## src/rtl/mem_access_master_if.sv

```systemverilog
// Shared definitions for the load/store initiator and the memory array port.
//  - mem_access_pkg : access size encodings used on the request and array ports
//  - mem_array_if   : combinational-read / clocked-write memory array port
// The access master connects through the 'slave' modport; the array model or
// macro connects through the 'array' modport.

package mem_access_pkg;

    localparam logic [1:0] MEM_ACCESS_SIZE_BYTE = 2'd0;
    localparam logic [1:0] MEM_ACCESS_SIZE_HALF = 2'd1;
    localparam logic [1:0] MEM_ACCESS_SIZE_WORD = 2'd2;

endpackage

interface mem_array_if;

    logic [31:0] rd_addr;
    logic [1:0]  rd_size;
    logic [31:0] rd_data;
    logic        wr_enable;
    logic [31:0] wr_addr;
    logic [1:0]  wr_size;
    logic [31:0] wr_data;

    // Initiator view: drives addresses and write data, receives read data.
    modport slave (
        output rd_addr, rd_size, wr_enable, wr_addr, wr_size, wr_data,
        input  rd_data
    );

    // Array view: returns read data combinationally, commits writes on the clock edge.
    modport array (
        input  rd_addr, rd_size, wr_enable, wr_addr, wr_size, wr_data,
        output rd_data
    );

endinterface

```

## src/rtl/mem_access_master.sv

```systemverilog
// mem_access_master
//  Initiator side of mem_array_if. Takes one load/store request at a time,
//  range-checks it against [START_ADDR, START_ADDR+MEM_SIZE), drives the array
//  port for one cycle and returns an extended load value or a fault.
//  Flow: IDLE -> ACCESS -> RESP -> IDLE (faults go IDLE -> RESP directly).
//  Optional feature macro: MEM_ACCESS_MISALIGNED_SPLIT_EN
//   defined   : misaligned HALF/WORD run as 2/4 ascending BYTE accesses in SPLIT
//   undefined : misaligned HALF/WORD fault; SPLIT is not built

module mem_access_master
    import mem_access_pkg::*;
#(
    parameter logic [31:0] START_ADDR = 32'h0001_0000,
    parameter int unsigned MEM_SIZE   = 64 * 1024
) (
    input  logic        clk_i,
    input  logic        rst_ni,
    input  logic        req_valid_i,
    output logic        req_ready_o,
    input  logic        req_we_i,
    input  logic [31:0] req_addr_i,
    input  logic [1:0]  req_size_i,
    input  logic        req_signed_i,
    input  logic [31:0] req_wdata_i,
    output logic        rsp_valid_o,
    input  logic        rsp_ready_i,
    output logic [31:0] rsp_rdata_o,
    output logic        rsp_fault_o,
    mem_array_if.slave  memif
);

`ifdef MEM_ACCESS_MISALIGNED_SPLIT_EN
    typedef enum logic [1:0] {
        ST_IDLE   = 2'd0,
        ST_ACCESS = 2'd1,
        ST_RESP   = 2'd2,
        ST_SPLIT  = 2'd3
    } state_e;
`else
    typedef enum logic [1:0] {
        ST_IDLE   = 2'd0,
        ST_ACCESS = 2'd1,
        ST_RESP   = 2'd2
    } state_e;
`endif

    // One past the last legal byte, kept 33 bits wide so it cannot wrap.
    localparam logic [32:0] WINDOW_END = {1'b0, START_ADDR} + 33'(MEM_SIZE);

    // Extend a loaded value according to the requested size and signedness.
    function automatic logic [31:0] extend_load(
        input logic [31:0] data,
        input logic [1:0]  size,
        input logic        sign_en
    );
        logic [31:0] result;
        case (size)
            MEM_ACCESS_SIZE_BYTE: result = {{24{sign_en & data[7]}},  data[7:0]};
            MEM_ACCESS_SIZE_HALF: result = {{16{sign_en & data[15]}}, data[15:0]};
            default:              result = data;
        endcase
        return result;
    endfunction

    state_e      r_state;
    state_e      w_next_state;

    // Latched request and response.
    logic        r_we;
    logic [1:0]  r_size;
    logic        r_signed;
    logic        r_fault;
    logic [31:0] r_rdata;

    // Registered array-port drive, held stable between accesses.
    logic [31:0] r_mem_addr;
    logic [1:0]  r_mem_size;
    logic [31:0] r_mem_wdata;

    // Request decode.
    logic        w_accept;
    logic        w_wr_enable;
    logic [2:0]  w_nbytes;
    logic        w_bad_size;
    logic [32:0] w_last_byte;
    logic        w_out_of_window;
    logic        w_misaligned;
    logic        w_fault;
    logic [31:0] w_phys_addr;

`ifdef MEM_ACCESS_MISALIGNED_SPLIT_EN
    logic [31:0] r_wdata;
    logic [1:0]  r_cnt;
    logic [1:0]  r_last;
    logic [31:0] r_asm;
    logic [1:0]  w_cnt_inc;
    logic [31:0] w_wdata_shift;
    logic [31:0] w_asm_next;
`endif

    assign w_accept    = req_valid_i && req_ready_o;
    assign w_phys_addr = req_addr_i - START_ADDR;
    assign w_bad_size  = (req_size_i == 2'b11);

    // Byte count of the requested access; reserved encoding is sized as a word.
    always_comb begin
        case (req_size_i)
            MEM_ACCESS_SIZE_BYTE: w_nbytes = 3'd1;
            MEM_ACCESS_SIZE_HALF: w_nbytes = 3'd2;
            default:              w_nbytes = 3'd4;
        endcase
    end

    assign w_last_byte     = {1'b0, req_addr_i} + {30'b0, w_nbytes} - 33'd1;
    assign w_out_of_window = (req_addr_i < START_ADDR) || (w_last_byte >= WINDOW_END);
    assign w_misaligned    = ((req_size_i == MEM_ACCESS_SIZE_HALF) && req_addr_i[0]) ||
                             ((req_size_i == MEM_ACCESS_SIZE_WORD) && (req_addr_i[1:0] != 2'b00));

`ifdef MEM_ACCESS_MISALIGNED_SPLIT_EN
    // Misaligned accesses are split, so only the window and the size encoding fault.
    assign w_fault = w_out_of_window || w_bad_size;
`else
    // Misaligned accesses cannot be expressed on the array port and are rejected.
    assign w_fault = w_out_of_window || w_bad_size || w_misaligned;
`endif

    // State register; reset abandons any in-flight access.
    always_ff @(posedge clk_i or negedge rst_ni) begin
        if (!rst_ni) begin
            r_state <= ST_IDLE;
        end else begin
            // NOTE: sequential state uses <= so every register samples pre-edge values.
            r_state <= w_next_state;
        end
    end

    // Next-state and handshake/strobe decode from the current state.
    always_comb begin
        // NOTE: defaults first so no path leaves an output unassigned (no latch).
        w_next_state = r_state;
        req_ready_o  = 1'b0;
        rsp_valid_o  = 1'b0;
        w_wr_enable  = 1'b0;
        case (r_state)
            ST_IDLE: begin
                req_ready_o = 1'b1;
                if (req_valid_i) begin
                    if (w_fault) begin
                        w_next_state = ST_RESP;
`ifdef MEM_ACCESS_MISALIGNED_SPLIT_EN
                    end else if (w_misaligned) begin
                        w_next_state = ST_SPLIT;
`endif
                    end else begin
                        w_next_state = ST_ACCESS;
                    end
                end
            end
            ST_ACCESS: begin
                w_wr_enable  = r_we;
                w_next_state = ST_RESP;
            end
`ifdef MEM_ACCESS_MISALIGNED_SPLIT_EN
            ST_SPLIT: begin
                w_wr_enable = r_we;
                if (r_cnt == r_last) begin
                    w_next_state = ST_RESP;
                end
            end
`endif
            ST_RESP: begin
                rsp_valid_o = 1'b1;
                if (rsp_ready_i) begin
                    w_next_state = ST_IDLE;
                end
            end
            default: begin
                w_next_state = ST_IDLE;
            end
        endcase
    end

`ifdef MEM_ACCESS_MISALIGNED_SPLIT_EN
    assign w_cnt_inc     = r_cnt + 2'd1;
    assign w_wdata_shift = r_wdata >> {w_cnt_inc, 3'b000};

    // Place the byte read this cycle into its lane of the assembled load value.
    always_comb begin
        w_asm_next                       = r_asm;
        w_asm_next[{r_cnt, 3'b000} +: 8] = memif.rd_data[7:0];
    end
`endif

    // Request latch, array-port drive and response capture.
    always_ff @(posedge clk_i or negedge rst_ni) begin
        if (!rst_ni) begin
            r_we        <= 1'b0;
            r_size      <= MEM_ACCESS_SIZE_WORD;
            r_signed    <= 1'b0;
            r_fault     <= 1'b0;
            r_rdata     <= '0;
            r_mem_addr  <= '0;
            r_mem_size  <= MEM_ACCESS_SIZE_WORD;
            r_mem_wdata <= '0;
`ifdef MEM_ACCESS_MISALIGNED_SPLIT_EN
            r_wdata     <= '0;
            r_cnt       <= 2'd0;
            r_last      <= 2'd0;
            r_asm       <= '0;
`endif
        end else begin
            if (w_accept) begin
                r_we     <= req_we_i;
                r_size   <= req_size_i;
                r_signed <= req_signed_i;
                r_fault  <= w_fault;
                r_rdata  <= '0;
                // A faulted request leaves the array port untouched.
                if (!w_fault) begin
                    r_mem_addr <= w_phys_addr;
`ifdef MEM_ACCESS_MISALIGNED_SPLIT_EN
                    if (w_misaligned) begin
                        r_mem_size  <= MEM_ACCESS_SIZE_BYTE;
                        r_mem_wdata <= {24'b0, req_wdata_i[7:0]};
                        r_wdata     <= req_wdata_i;
                        r_cnt       <= 2'd0;
                        r_last      <= 2'(w_nbytes - 3'd1);
                        r_asm       <= '0;
                    end else begin
                        r_mem_size  <= req_size_i;
                        r_mem_wdata <= req_wdata_i;
                    end
`else
                    r_mem_size  <= req_size_i;
                    r_mem_wdata <= req_wdata_i;
`endif
                end
            end

            if ((r_state == ST_ACCESS) && !r_we) begin
                r_rdata <= extend_load(memif.rd_data, r_size, r_signed);
            end

`ifdef MEM_ACCESS_MISALIGNED_SPLIT_EN
            if (r_state == ST_SPLIT) begin
                r_asm <= w_asm_next;
                if (r_cnt == r_last) begin
                    if (!r_we) begin
                        r_rdata <= extend_load(w_asm_next, r_size, r_signed);
                    end
                end else begin
                    r_cnt       <= w_cnt_inc;
                    r_mem_addr  <= r_mem_addr + 32'd1;
                    r_mem_wdata <= {24'b0, w_wdata_shift[7:0]};
                end
            end
`endif
        end
    end

    assign rsp_rdata_o     = r_rdata;
    assign rsp_fault_o     = r_fault;

    assign memif.rd_addr   = r_mem_addr;
    assign memif.rd_size   = r_mem_size;
    assign memif.wr_addr   = r_mem_addr;
    assign memif.wr_size   = r_mem_size;
    assign memif.wr_data   = r_mem_wdata;
    assign memif.wr_enable = w_wr_enable;

endmodule

```

## src/flat_wrapper.sv

```systemverilog
// flat-port wrapper written by rule: the top's interface ports become plain ports
module mem_access_master_flat import mem_access_pkg::*;
#(
    parameter logic [31:0] START_ADDR = 32'h0001_0000,
    parameter int unsigned MEM_SIZE   = 64 * 1024
)
  (clk_i, rst_ni, req_valid_i, req_ready_o, req_we_i, req_addr_i, req_size_i, req_signed_i, req_wdata_i, rsp_valid_o, rsp_ready_i, rsp_rdata_o, rsp_fault_o, memif_rd_addr, memif_rd_size, memif_wr_enable, memif_wr_addr, memif_wr_size, memif_wr_data, memif_rd_data);
  mem_array_if memif_i ();
  input  logic clk_i;
  input  logic rst_ni;
  input  logic req_valid_i;
  output logic req_ready_o;
  input  logic req_we_i;
  input  logic [31:0] req_addr_i;
  input  logic [1:0] req_size_i;
  input  logic req_signed_i;
  input  logic [31:0] req_wdata_i;
  output logic rsp_valid_o;
  input  logic rsp_ready_i;
  output logic [31:0] rsp_rdata_o;
  output logic rsp_fault_o;
  output wire logic [$bits(memif_i.rd_addr)-1:0] memif_rd_addr;
  output wire logic [$bits(memif_i.rd_size)-1:0] memif_rd_size;
  output wire logic [$bits(memif_i.wr_enable)-1:0] memif_wr_enable;
  output wire logic [$bits(memif_i.wr_addr)-1:0] memif_wr_addr;
  output wire logic [$bits(memif_i.wr_size)-1:0] memif_wr_size;
  output wire logic [$bits(memif_i.wr_data)-1:0] memif_wr_data;
  input wire logic [$bits(memif_i.rd_data)-1:0] memif_rd_data;
  assign memif_rd_addr = memif_i.rd_addr;
  assign memif_rd_size = memif_i.rd_size;
  assign memif_wr_enable = memif_i.wr_enable;
  assign memif_wr_addr = memif_i.wr_addr;
  assign memif_wr_size = memif_i.wr_size;
  assign memif_wr_data = memif_i.wr_data;
  assign memif_i.rd_data = memif_rd_data;
  mem_access_master #(.START_ADDR(START_ADDR), .MEM_SIZE(MEM_SIZE)) u_core (.clk_i(clk_i), .rst_ni(rst_ni), .req_valid_i(req_valid_i), .req_ready_o(req_ready_o), .req_we_i(req_we_i), .req_addr_i(req_addr_i), .req_size_i(req_size_i), .req_signed_i(req_signed_i), .req_wdata_i(req_wdata_i), .rsp_valid_o(rsp_valid_o), .rsp_ready_i(rsp_ready_i), .rsp_rdata_o(rsp_rdata_o), .rsp_fault_o(rsp_fault_o), .memif(memif_i));
endmodule
```

## config.mk

```make
export PLATFORM = ihp-sg13g2
export DESIGN_NAME = mem_access_master_flat
export DESIGN_NICKNAME = d
export VERILOG_FILES = /design/src/rtl/mem_access_master_if.sv /design/src/rtl/mem_access_master.sv /design/src/flat_wrapper.sv
export SDC_FILE = /design/constraint.sdc
export NUM_CORES = 1
export LEC_CHECK = 0
export ABC_AREA = 1
export BUFFER_PORTS_ARGS = -buffer_cell sg13g2_buf_4
export CAP_MARGIN = 25
export CORE_ASPECT_RATIO = 1.4
export CORE_MARGIN = 20
export CORE_UTILIZATION = 26
export CTS_BUF_LIST = sg13g2_buf_4
export CTS_CLUSTER_DIAMETER = 80
export DETAILED_ROUTE_END_ITERATION = 16
export HOLD_SLACK_MARGIN = 0.03
export SYNTH_ARGS = -nofsm -noshare
export SYNTH_HDL_FRONTEND = slang
export SYNTH_SLANG_ARGS = --single-unit
```

## constraint.sdc

```tcl
create_clock -name clk_i -period 4.9 [get_ports clk_i]
set_input_delay 0.735 -clock clk_i [delete_from_list [all_inputs] [get_ports clk_i]]
set_output_delay 0.735 -clock clk_i [all_outputs]
set_load 0.03 [all_outputs]
```

==> results of run 1 <==
## stage by stage
stage	instance area, µm²	util, %
2_1_floorplan	11300	-
3_3_place_gp	14400	33.9
3_5_place_dp	14400	33.9
4_1_cts	14700	34.5
5_1_grt	14700	34.5
6_report	14700	34.5
## worst max-delay path by stage
stage | endpoint | start | cells after the start
6_report | u_core.memif.wr_data[31] | req_size_i[0] | 29
5_1_grt | u_core.memif.wr_data[31] | req_size_i[0] | 31
4_1_cts | u_core.memif.wr_data[31] | req_size_i[0] | 29
3_5_place_dp | u_core.memif.wr_data[31] | req_size_i[0] | 29
3_3_place_gp | u_core.memif.rd_addr[6] | req_size_i[0] | 31
2_1_floorplan | u_core.memif.wr_data[10] | req_size_i[0] | 30
## placed cells by master (no fill, tap or decap), types with 7 or more instances in the layout
master           count
sg13g2_o21ai_1      46
sg13g2_nor2_1      118
sg13g2_nor2_2       17
sg13g2_xor2_1       21
sg13g2_a21oi_1      27
sg13g2_nand2_2      48
sg13g2_inv_1       131
sg13g2_nand3_1      24
sg13g2_nor2b_1      55
sg13g2_nand2_1     106
sg13g2_buf_1        46
sg13g2_buf_4       256
sg13g2_xnor2_1      10
sg13g2_dfrbpq_1    105
sg13g2_nor2b_2      12
sg13g2_a21o_1       16
sg13g2_nor3_1        7
## area by class of cell
type,instances,area [µm²]
Clock buffer,17,247
Clock inverter,7,38.1
Fill cell,2829,27800
Inverter,126,693
Multi-Input combinational cell,524,4760
Sequential cell,105,5140
Timing Repair Buffer,285,3800
## registers in the layout, indices dropped and copies added (netlist names)
register              count
u_core.memif.wr_data     32
u_core.memif.rd_size      2
u_core.r_signed           1
u_core.r_we               1
u_core.rsp_rdata_o       32
u_core.r_size             2
u_core.rsp_fault_o        1
u_core.r_state            2
u_core.memif.rd_addr     32
## logic make-up (layout without fill, tap and decap cells)
kind of cell	count (synthesis)	in the layout	share of synthesized area (%)
AND/OR/NAND/NOR	402	402	30.2
AO/OA/AOI/OAI	90	90	7.76
multiplexers	1	1	0.161
buffers and inverters	183	435	12.3
XOR/XNOR	31	31	3.99
flip-flops	105	105	45.6
## worst max-delay path, delay by kind of cell
family / cells / cell delay, ns
buf+inv: 5 / 0.75
simple gates: 23 / 1.55
xor+xnor: 1 / 0.12
## power groups by stage
stage / Sequential, mW / Clock, mW / Combinational [mW]
5_1_grt: 1.11 / 0.371 / 0.223
3_3_place_gp: 1.13 / 0 / 0.201
4_1_cts: 1.11 / 0.346 / 0.202
3_5_place_dp: 1.13 / 0 / 0.201
2_1_floorplan: 1.12 / 0 / 0.104
6_report: 1.11 / 0.332 / 0.201
## routing by layer
metal | up-vias | share of wire (%)
Metal1 | 3021 | -
Metal2 | 2519 | 57
Metal3 | 70 | 42
Metal4 | 0 | 1.6
Metal5 | - | 0
==> results.md, run 1 <==
- Outcome: finished with violations
- Violated checks: max-fanout violations
- Layout Nets: 1163
- CTS H-Tree Depth: 4
- Placeable core area: 0.0425 mm²
- Synthesized net count: 916
- Sink of the worst hold path: u_core.memif.rd_size[1]
- Mean instance size in the synthesized netlist: 13.9 µm²
- # DRC: 0
- Synth Register Bits: 105
- Clk pwr share: 20.2%
- Routed wl Metal3: 11800 µm
- Most frequent cell on the critical path: sg13g2_nand2_2
- Clock network latency to the later pin of the worst-skew pair: 0.31 ns
- Critical path's largest stage delay: 0.22 ns
- Logic pwr share: 12.2%
- Final Hold Viols: 0
- Wire length of the first global-routing pass: 42000 µm
- Row count: 64
- Number of antenna violations at the first check in global routing: 0
- Slew of the pin with the lowest slew margin: 0.333 ns
- NetSw: 0.316 mW
- Worst setup timing slack at the placement stage: 1.53 ns
- Worst hold margin: 0.300 ns
- Worst Path Required: 5.08 ns
- Number of clock sinks: 105
- Setup violation total in the final timing report: 0
- Non-filler instance count after layout: 1064
- All-Layer GR Usage: 6.05%
- Worst hold-check path type: reg -> reg
- Fraction of final layout cells with drive strength greater than 1: 31.5%
- Largest net degree at the start of global routing: 17
- TritonCTS Buffers: 17
- Endpoint type of the worst setup path: register
- Metal4 Use GR: 0.0723%
- Total standard cell area after synthesis: 0.0113 mm²
- Post-route antenna net violation count: 0
- Die W: 216 µm
- CTS resizes: 0
- Leading cell types by count after synthesis: 124 x sg13g2_inv_1, 118 x sg13g2_nor2_1, 106 x sg13g2_nand2_1
- Post-synth top area share: 45.6%
- Count of TritonRoute iterations in the first routing pass: 4
- Total Negative Setup Slacks: 0 ns
- Final wirelength: 28400 µm
- Normalized max-slew margin: 86.7%
- Most area-hungry cell type in the Yosys netlist: sg13g2_dfrbpq_1
- Cell count of the worst hold path: 2
- Power per Cell Area: 112 mW/mm²
- Layer with the highest usage: Metal2
- Detail Placement HPWL: 24000 µm
- Ratio of routed vias to standard cells: 5.27
- Buffers from clock root to sink, at most: 2
- Clock period minus final worst setup slack: 3.00 ns
- LEAKAGE: 1820 nW
- Final WS setup: 1.90 ns
- Metal4 Wirelength: 464 µm
- Number of hold buffers added after cts: 0
- Synthesis Warnings: 1
- Reg-to-reg setup timing slack: 3.15 ns
- Number of tap cells added at floorplan: 0
- Max cap viols: 0
- Cell type of the slowest stage on the worst timing path: sg13g2_buf_1
- Fraction of the cycle the final worst path needs: 61.2%
- Die height: 287 µm
- Part of the Yosys area used for sequential elements: 45.6%
- Fin. max-slew vios: 0
- CTS tree: built
- Instance count of the mapped netlist: 812
- Register-to-Register Path Depth: 9
- Global routing Metal3 resource utilization: 8.94%
- Sw frac: 19.2%
- Initial cell density of the core: 26.6%
- Antenna diode count: 0
- Worst r2r dst: u_core.memif.wr_data[31]
- Worst setup skew after layout: 0.0129 ns
- Largest cells by area after synthesis: sg13g2_dfrbpq_1 46%, sg13g2_nor2_1 7.6%, sg13g2_nand2_1 6.8%
- Global routing usage on Metal2: 16.1%
- Final RePlAce weighted congestion: 0.572
- Critical hold path startpoint: u_core.memif.rd_size[1]
- Port buffer count: 239
- Die Footprint: 0.0619 mm²
- Final global-route overflow total: 0
- Worst Path Class, Setup: in -> reg
- RSZ-0062 raised after global routing: false
- Startpoint types: primary input
- CP Max Fanout: 8
- Worst reg2reg path startpoint: u_core.r_state[1]
- Max-fanout violation count: 1
- Wire length on Metal2: 16100 µm
- Vias in the first global route: 5842
- Root buffer cell: sg13g2_buf_4
- Detailed router's first-iteration violation count: 215
- Most used flip-flop cell after synthesis: sg13g2_dfrbpq_1
- Number of placed I/O pins: 240
- Overall power of the completed layout: 1.64 mW
- Routed len/inst: 26.7 µm
- Buffer count from post-CTS setup fixing: 0
- Count leader, synth: sg13g2_inv_1
- Via count: 5610
- Relative area change from synthesis to final layout: 30.1%
- Worst-path clk slew: 0.06 ns
- Worst endpoint data arrival time: 3.18 ns
- Proportion of power drawn by flip-flops and latches: 67.5%
- Cell count after placement: 1040
- Maximum clock frequency: 0.333 GHz
- Peak supply drop: 1390 µV
- Count of unique library cells instantiated by Yosys: 29
- Internal cell power: 1.32 mW
(Power assumes the default switching activity.)
==> run 2, diff against run 1 <==
--- a/config.mk
+++ b/config.mk
@@ -5,7 +5,7 @@
 export SDC_FILE = /design/constraint.sdc
 export NUM_CORES = 1
 export LEC_CHECK = 0
-export ABC_AREA = 1
+export ABC_AREA = 0
 export BUFFER_PORTS_ARGS = -buffer_cell sg13g2_buf_4
 export CAP_MARGIN = 25
 export CORE_ASPECT_RATIO = 1.4
==> constraint.sdc (replaced) <==
create_clock -name clk_i -period 2.8 [get_ports clk_i]
set_input_delay 0.42 -clock clk_i [delete_from_list [all_inputs] [get_ports clk_i]]
set_output_delay 0.42 -clock clk_i [all_outputs]
set_load 0.03 [all_outputs]
==> run 2 against run 1 <==
Effect of this change:
- the run still ends with max-fanout violations unresolved
- worst hold slack got worse by 0.0067 ns
- non-clock buffer count rose by 15
- first-iteration DRC count rose by 41%
- clock power rose by 73%
- die area fell by 10%
- via count fell by 16%
- cell area fell by 9.7%
- critical path type unchanged
- clock skew fell by 0.0015 ns
- synthesized area fell by 12%
- sequential power rose by 84%
- core utilization rose by 0.95 points
==> results.md, run 2 <==
- Outcome: finished with violations
- Violated checks: max-fanout violations
- Worst Path Required: 2.97 ns (-2.11 ns)
- Buffer count from post-CTS setup fixing: 0 (unchanged)
- Port buffer count: 239 (unchanged)
- Synthesized net count: 641 (-30%)
- Post-synth top area share: 52.0% (+6.4 points)
- Final Hold Viols: 0 (unchanged)
- Detail Placement HPWL: 22700 µm (-5.6%)
- Kind of cell adding the most delay to the critical path: simple AND/OR/NAND/NOR gates
- Most frequent cell on the critical path: sg13g2_buf_1
- Leading cell types by count after synthesis: 105 x sg13g2_dfrbpq_1, 59 x sg13g2_mux2_1, 52 x sg13g2_buf_1
- Count of unique library cells instantiated by Yosys: 34 (+17%)
- Count of TritonRoute iterations in the first routing pass: 4 (unchanged)
- Final global-route overflow total: 0 (unchanged)
- Row count: 60 (-6.3%)
- Critical path's largest stage delay: 0.22 ns (about the same)
- Most area-hungry cell type in the Yosys netlist: sg13g2_dfrbpq_1
- Endpoint type of the worst setup path: register
- Mean instance size in the synthesized netlist: 18.4 µm² (+33%)
- Clock period minus final worst setup slack: 2.19 ns
- Synthesis Warnings: 1 (unchanged)
- Count leader, synth: sg13g2_dfrbpq_1
- Max cap viols: 0 (unchanged)
- CTS tree: built
- Setup violation total in the final timing report: 0 (unchanged)
- Instance count of the mapped netlist: 537 (-34%)
- RSZ-0062 raised after global routing: false
- Most common library cell in the layout ignoring fill and taps: sg13g2_buf_4
- Antenna diode count: 0 (unchanged)
- Worst hold-check path type: reg -> reg
- Peak supply drop: 1940 µV (+40%)
- Maximum clock frequency: 0.456 GHz
- Worst Path Class, Setup: in -> reg
- Worst-path clk slew: 0.06 ns (about the same)
- Fin. max-slew vios: 0 (unchanged)
- Worst endpoint data arrival time: 2.37 ns (-0.81 ns)
- Initial cell density of the core: 26.5% (-0.038 points)
- Total standard cell area after synthesis: 0.00990 mm² (-12%)
- Worst setup skew after layout: 0.0114 ns (-0.00151 ns)
- Register-to-Register Path Depth: 8 (-1)
- Final wirelength: 26600 µm (-6.5%)
- CTS resizes: 0 (unchanged)
- Number of antenna violations at the first check in global routing: 0 (unchanged)
- Levels on crit path: 13 (-55%)
- Post-route antenna net violation count: 0 (unchanged)
- Fraction of the cycle the final worst path needs: 78.3%
- TritonCTS Buffers: 17 (unchanged)
- Cell count of the worst hold path: 2 (unchanged)
- Final RePlAce weighted congestion: 0.560 (-2.2%)
- Largest cells by area after synthesis: sg13g2_dfrbpq_1 52%, sg13g2_mux2_1 11%, sg13g2_buf_1 3.8%
- Routed len/inst: 33.8 µm (+27%)
- Power per Cell Area: 218 mW/mm² (+95%)
- Slew of the pin with the lowest slew margin: 0.340 ns (+0.00734 ns)
- Worst path buffer plus inverter count: 4 (-1)
- Die W: 205 µm (-5.2%)
- All-Layer GR Usage: 6.31% (+0.26 points)
- Die Footprint: 0.0555 mm² (-10%)
- Wire length of the first global-routing pass: 38700 µm (-7.9%)
- Number of hold buffers added after cts: 0 (unchanged)
- Startpoint types: primary input
- Vias in the first global route: 4901 (-16%)
- Number of clock sinks: 105 (unchanged)
- Most frequent cells in the layout: 257 x sg13g2_buf_4, 105 x sg13g2_dfrbpq_1, 59 x sg13g2_mux2_1, 57 x sg13g2_buf_1
- Fraction of final layout cells with drive strength greater than 1: 33.7% (+2.2 points)
- Root buffer cell: sg13g2_buf_4
- Worst-path cell chain: buf_4 -> buf_1 -> or4_1 -> or2_1 -> a221oi_1 -> o21ai_1 -> nand2_1 -> nand4_1 -> nor4_2 -> nand2b_2 -> buf_1 -> buf_2 -> mux2_1
- Placeable core area: 0.0373 mm² (-12%)
- Most used flip-flop cell after synthesis: sg13g2_dfrbpq_1
- LEAKAGE: 1600 nW (-12%)
- # DRC: 0 (unchanged)
- CTS H-Tree Depth: 4 (unchanged)
- Worst hold margin: 0.293 ns (-0.00672 ns)
- Die height: 271 µm (-5.4%)
- Via count: 4690 (-16%)
- Layout Nets: 885 (-24%)
- Largest net degree at the start of global routing: 17 (unchanged)
- Part of the Yosys area used for sequential elements: 52.0% (+6.4 points)
- Synth Register Bits: 105 (unchanged)
- Buffers from clock root to sink, at most: 2 (unchanged)
- Cell type of the slowest stage on the worst timing path: sg13g2_or4_1
- CP Max Fanout: 7 (-1)
- Relative area change from synthesis to final layout: 33.9%
- Ratio of routed vias to standard cells: 5.97 (+13%)
- Normalized max-slew margin: 86.4% (-0.29 points)
- Total Negative Setup Slacks: 0 ns (unchanged)
- Max-fanout violation count: 1 (unchanged)
- Clock network latency to the later pin of the worst-skew pair: 0.29 ns (-0.02 ns)
- Detailed router's first-iteration violation count: 303 (+41%)
- Number of placed I/O pins: 240 (unchanged)
- Number of tap cells added at floorplan: 0 (unchanged)
[run 2: changes by cell type in the layout (fill, tap and decap cells not counted), moves of 16 or more]
cell            delta
sg13g2_nand2_2    -48
sg13g2_nand2_1    -68
sg13g2_nor2_2     -17
sg13g2_mux2_1     +58
sg13g2_inv_1     -102
sg13g2_nor2_1    -106
sg13g2_nor2b_1    -45
sg13g2_and2_1     +26
sg13g2_xor2_1     -19
sg13g2_a22oi_1    +16
[run 2: report_power, final]
| part | internal (mW) | total [mW] | switching (mW) |
|---|---|---|---|
| Clock | 0.230 | 0.574 | 0.342 |
| Sequential | 2.03 | 2.04 | 0.00876 |
| Combinational | 0.135 | 0.280 | 0.145 |
[run 2: cells by family after synthesis]
group / synth area share, %
AOI/OAI and AO/OA: 10.6
muxes: 10.8
buffers and inverters: 9.86
DFF: 52.0
and+or+nand+nor: 16.3
xor gates and xnor gates: 0.440
[run 2: worst paths after layout]
check | start | end | slack, ns
setup / recovery | req_addr_i[12] | u_core.memif.wr_data[26] | 0.61
hold / removal | u_core.rsp_rdata_o[14] | u_core.rsp_rdata_o[14] | 0.29
setup reg to reg | u_core.r_state[0] | u_core.rsp_rdata_o[18] | 1.39
hold reg to reg | u_core.rsp_rdata_o[14] | u_core.rsp_rdata_o[14] | 0.29
max in group asynchronous | rst_ni | u_core.memif.rd_size[0] | 1.67
min in group asynchronous | rst_ni | u_core.memif.rd_addr[23] | 0.35
[run 2: through the flow]
stage	total power [mW]	area [µm²]	std cells	util (%)	setup WS [ns]
after CTS	2.92	13300	786	35.5	0.597
final	2.90	13300	786	35.5	0.607
after detailed placement	2.35	13000	762	34.7	0.278
after global routing	2.99	13300	786	35.5	0.450
after floorplan	2.21	9900	537	-	0.648
after global placement	2.35	13000	762	34.7	0.340
[run 2: worst min-delay path, delay by kind of cell, from the launching register on]
| kind | cells | cell delay (ns) |
|---|---|---|
| flops | 1 | 0.19 |
| simple gates | 1 | 0.04 |
| compound gates | 1 | 0.04 |
[run 2: area by class of cell]
type	instances	area (µm²)
Sequential cell	105	5140
Inverter	22	120
Clock inverter	7	38.1
Timing Repair Buffer	300	3920
Multi-Input combinational cell	335	3780
Clock buffer	17	247
Fill cell	2382	24100
[run 2: per-layer routing]
layer | global-route usage [%] | wire length [µm] | vias to the layer above
Metal1 | - | - | 2425
Metal2 | 16.8 | 14800 | 2148
Metal3 | 9.30 | 11100 | 115
Metal4 | 0 | 662 | 2
Metal5 | 0 | 3 | -
==> run 3, diff against run 2 <==
--- a/config.mk
+++ b/config.mk
@@ -5,7 +5,7 @@
 export SDC_FILE = /design/constraint.sdc
 export NUM_CORES = 1
 export LEC_CHECK = 0
-export ABC_AREA = 0
+export ABC_AREA = 1
 export BUFFER_PORTS_ARGS = -buffer_cell sg13g2_buf_4
 export CAP_MARGIN = 25
 export CORE_ASPECT_RATIO = 1.4
==> constraint.sdc (replaced) <==
create_clock -name clk_i -period 2.02 [get_ports clk_i]
set_input_delay 0.303 -clock clk_i [delete_from_list [all_inputs] [get_ports clk_i]]
set_output_delay 0.303 -clock clk_i [all_outputs]
set_load 0.03 [all_outputs]
==> run 3 against run 2 <==
Effect of this change:
- clock skew down 0.0025 ns
- flip-flop and latch count unchanged
- clock power up 37%
- largest cell class is now buffers
- sequential power up 32%
- cell count up 51%
- total power up 39%
- the flow still finishes with violations (max-fanout violations)
- critical path depth up 17
- critical path type unchanged
==> results.md, run 3 (synthesis gave the netlist of run 1 again) <==
- Post-route antenna net violation count: 0 (unchanged)
- Final WS setup: 0.0117 ns (-0.595 ns)
- Cell count after placement: 1147 (+51%)
- Worst-path clk slew: 0.05 ns (about the same)
- Worst hold margin: 0.163 ns (-0.131 ns)
- Non-filler instance count after layout: 1184 (+51%)
- Metal4 Wirelength: 428 µm (-35%)
- Most frequent cells in the layout: 258 x sg13g2_buf_4, 141 x sg13g2_buf_1, 131 x sg13g2_inv_1, 105 x sg13g2_dfrbpq_1, 101 x sg13g2_nand2_1
- Final global-route overflow total: 0 (unchanged)
- Final Hold Viols: 0 (unchanged)
- Maximum clock frequency: 0.498 GHz
- Startpoint types: primary input
- Buffers from clock root to sink, at most: 2 (unchanged)
- Final core utilization: 38.4% (+2.9 points)
- CTS H-Tree Depth: 4 (unchanged)
- Fraction of the cycle the final worst path needs: 99.4%
- Fin. max-slew vios: 0 (unchanged)
- Number of hold buffers added after cts: 0 (unchanged)
- Antenna diode count: 0 (unchanged)
- Number of tap cells added at floorplan: 0 (unchanged)
- Row count: 64 (+6.7%)
- Clock period minus final worst setup slack: 2.01 ns
- Wire length of the first global-routing pass: 43500 µm (+12%)
- Ratio of routed vias to standard cells: 5.04 (-16%)
- Logic pwr share: 13.5% (+3.8 points)
- Initial cell density of the core: 26.6% (+0.038 points)
- Violated checks: max-fanout violations
- Setup violation total in the final timing report: 0 (unchanged)
- Max cap viols: 0 (unchanged)
- Power per Cell Area: 246 mW/mm² (+13%)
- Number of placed I/O pins: 240 (unchanged)
- Worst Path Required: 2.22 ns (-0.75 ns)
- Via count: 5965 (+27%)
- All-Layer GR Usage: 6.24% (-0.064 points)
- Cell type of the slowest stage on the worst timing path: sg13g2_nand3_1
- Final RePlAce weighted congestion: 0.576 (+2.9%)
- Peak supply drop: 4030 µV (+110%)
- TritonCTS Buffers: 17 (unchanged)
- Detailed router's first-iteration violation count: 246 (-19%)
- Placeable core area: 0.0425 mm² (+14%)
- Die W: 216 µm (+5.4%)
- Worst endpoint data arrival time: 2.20 ns (-0.17 ns)
- NetSw: 0.769 mW (+55%)
- RSZ-0062 raised after global routing: true
- Worst Path Class, Setup: in -> reg
- Outcome: finished with violations
- Clock network latency to the later pin of the worst-skew pair: 0.31 ns (+0.02 ns)
- Normalized max-slew margin: 90.6% (+4.2 points)
- CP Max Fanout: 8 (+1)
- Max-fanout violation count: 1 (unchanged)
- Worst setup skew after layout: 0.00893 ns (-0.00246 ns)
- Routed wl Metal3: 11600 µm (+4.7%)
- Port buffer count: 239 (unchanged)
- Vias in the first global route: 6197 (+26%)
- Relative area change from synthesis to final layout: 44.7%
- Wire length on Metal2: 17100 µm (+16%)
- Largest net degree at the start of global routing: 17 (unchanged)
- Most frequent cell on the critical path: sg13g2_nand2_2
- Internal cell power: 3.25 mW (+36%)
- LEAKAGE: 1740 nW (+8.9%)
- Layout Nets: 1283 (+45%)
- Filler instances: 2758 (+16%)
- Die Footprint: 0.0619 mm² (+12%)
- Most common library cell in the layout ignoring fill and taps: sg13g2_buf_4
- Final wirelength: 29200 µm (+9.9%)
- Worst hold-check path type: in -> reg
- Proportion of power drawn by flip-flops and latches: 66.9% (-3.6 points)
- Critical path's largest stage delay: 0.13 ns (-0.09 ns)
- CTS tree: built
- Total Negative Setup Slacks: 0 ns (unchanged)
- Endpoint type of the worst setup path: register
- Slew of the pin with the lowest slew margin: 0.235 ns (-0.105 ns)
- Die height: 287 µm (+5.8%)
- Root buffer cell: sg13g2_buf_4
- Clk pwr share: 19.6% (-0.2 points)
- Routed len/inst: 24.7 µm (-27%)
- # DRC: 0 (unchanged)
- Worst setup timing slack at the placement stage: -0.379 ns (-0.657 ns)
- Fraction of final layout cells with drive strength greater than 1: 34.0% (+0.24 points)
- Count of TritonRoute iterations in the first routing pass: 4 (unchanged)
- Number of clock sinks: 105 (unchanged)
- Detail Placement HPWL: 24900 µm (+9.9%)
- Number of antenna violations at the first check in global routing: 0 (unchanged)
- Sw frac: 19.1% (+2.0 points)
## run 3: cell types whose count changed in the layout (fill, tap and decap cells not counted), moves of 14 or more
cell and delta:
sg13g2_a22oi_1 -16, sg13g2_and2_1 -26, sg13g2_buf_1 +84, sg13g2_inv_1 +102
sg13g2_mux2_1 -58, sg13g2_nand2_1 +63, sg13g2_nand2_2 +53, sg13g2_nand3_1 +14
sg13g2_nor2_1 +78, sg13g2_nor2_2 +45, sg13g2_nor2b_1 +36, sg13g2_nor2b_2 +21
sg13g2_xor2_1 +19
## run 3: worst paths after layout
path                            slack (ns)                        to  depth (start not counted)                from
worst max-delay path                  0.01  u_core.memif.wr_data[18]                         30       req_size_i[0]
worst min-delay path                  0.16   u_core.memif.wr_data[1]                          3      req_wdata_i[1]
worst max register to register        0.75    u_core.rsp_rdata_o[28]                          7   u_core.r_state[1]
worst min register to register        0.30        u_core.rsp_fault_o                          2  u_core.rsp_fault_o
max in group asynchronous             1.27          u_core.r_size[1]                          3              rst_ni
min in group asynchronous             0.34    u_core.rsp_rdata_o[27]                          2              rst_ni
## run 3: per-layer routing
layer	GRT usage, %	vias to the layer above	share of wire, %
Metal5	0	-	0
Metal4	0.137	0	1.5
Metal3	8.96	55	40
Metal2	16.9	2646	59
Metal1	-	3264	-
## run 3: area by class of cell
class	count	area, µm²	share of cell area [%]
timing repair buffer	405	5300	32.4
multi-input combinational	524	4910	30.1
clock buffer	17	247	1.51
clock inverter	7	38.1	0.233
inverter	126	693	4.24
sequential	105	5140	31.5
## run 3: per-stage QoR
stage,instance area [µm²],power (mW)
4_1_cts,15800,4.05
3_3_place_gp,15500,3.26
2_1_floorplan,11300,2.98
5_1_grt,16300,4.17
6_report,16300,4.02
3_5_place_dp,15500,3.26
## run 3: power groups by stage
stage	Combinational [mW]	Sequential, mW	Clock, mW
floorplan	0.252	2.73	0
global placement	0.532	2.73	0
detailed placement	0.536	2.73	0
CTS	0.538	2.69	0.826
global route	0.601	2.69	0.887
finish	0.542	2.69	0.789
## run 3: worst max-delay path: cells and delay by family
family        cells  cell delay [ns]
simple gates     24             1.40
buf+inv           5             0.37
xor+xnor          1             0.11
## run 3: timing repair
item	4_1_cts	5_1_grt
gates resized for setup	2	63
pin swaps	3	20
gates cloned	0	0
setup buffers	5	11
endpoints found under the setup margin	34	68
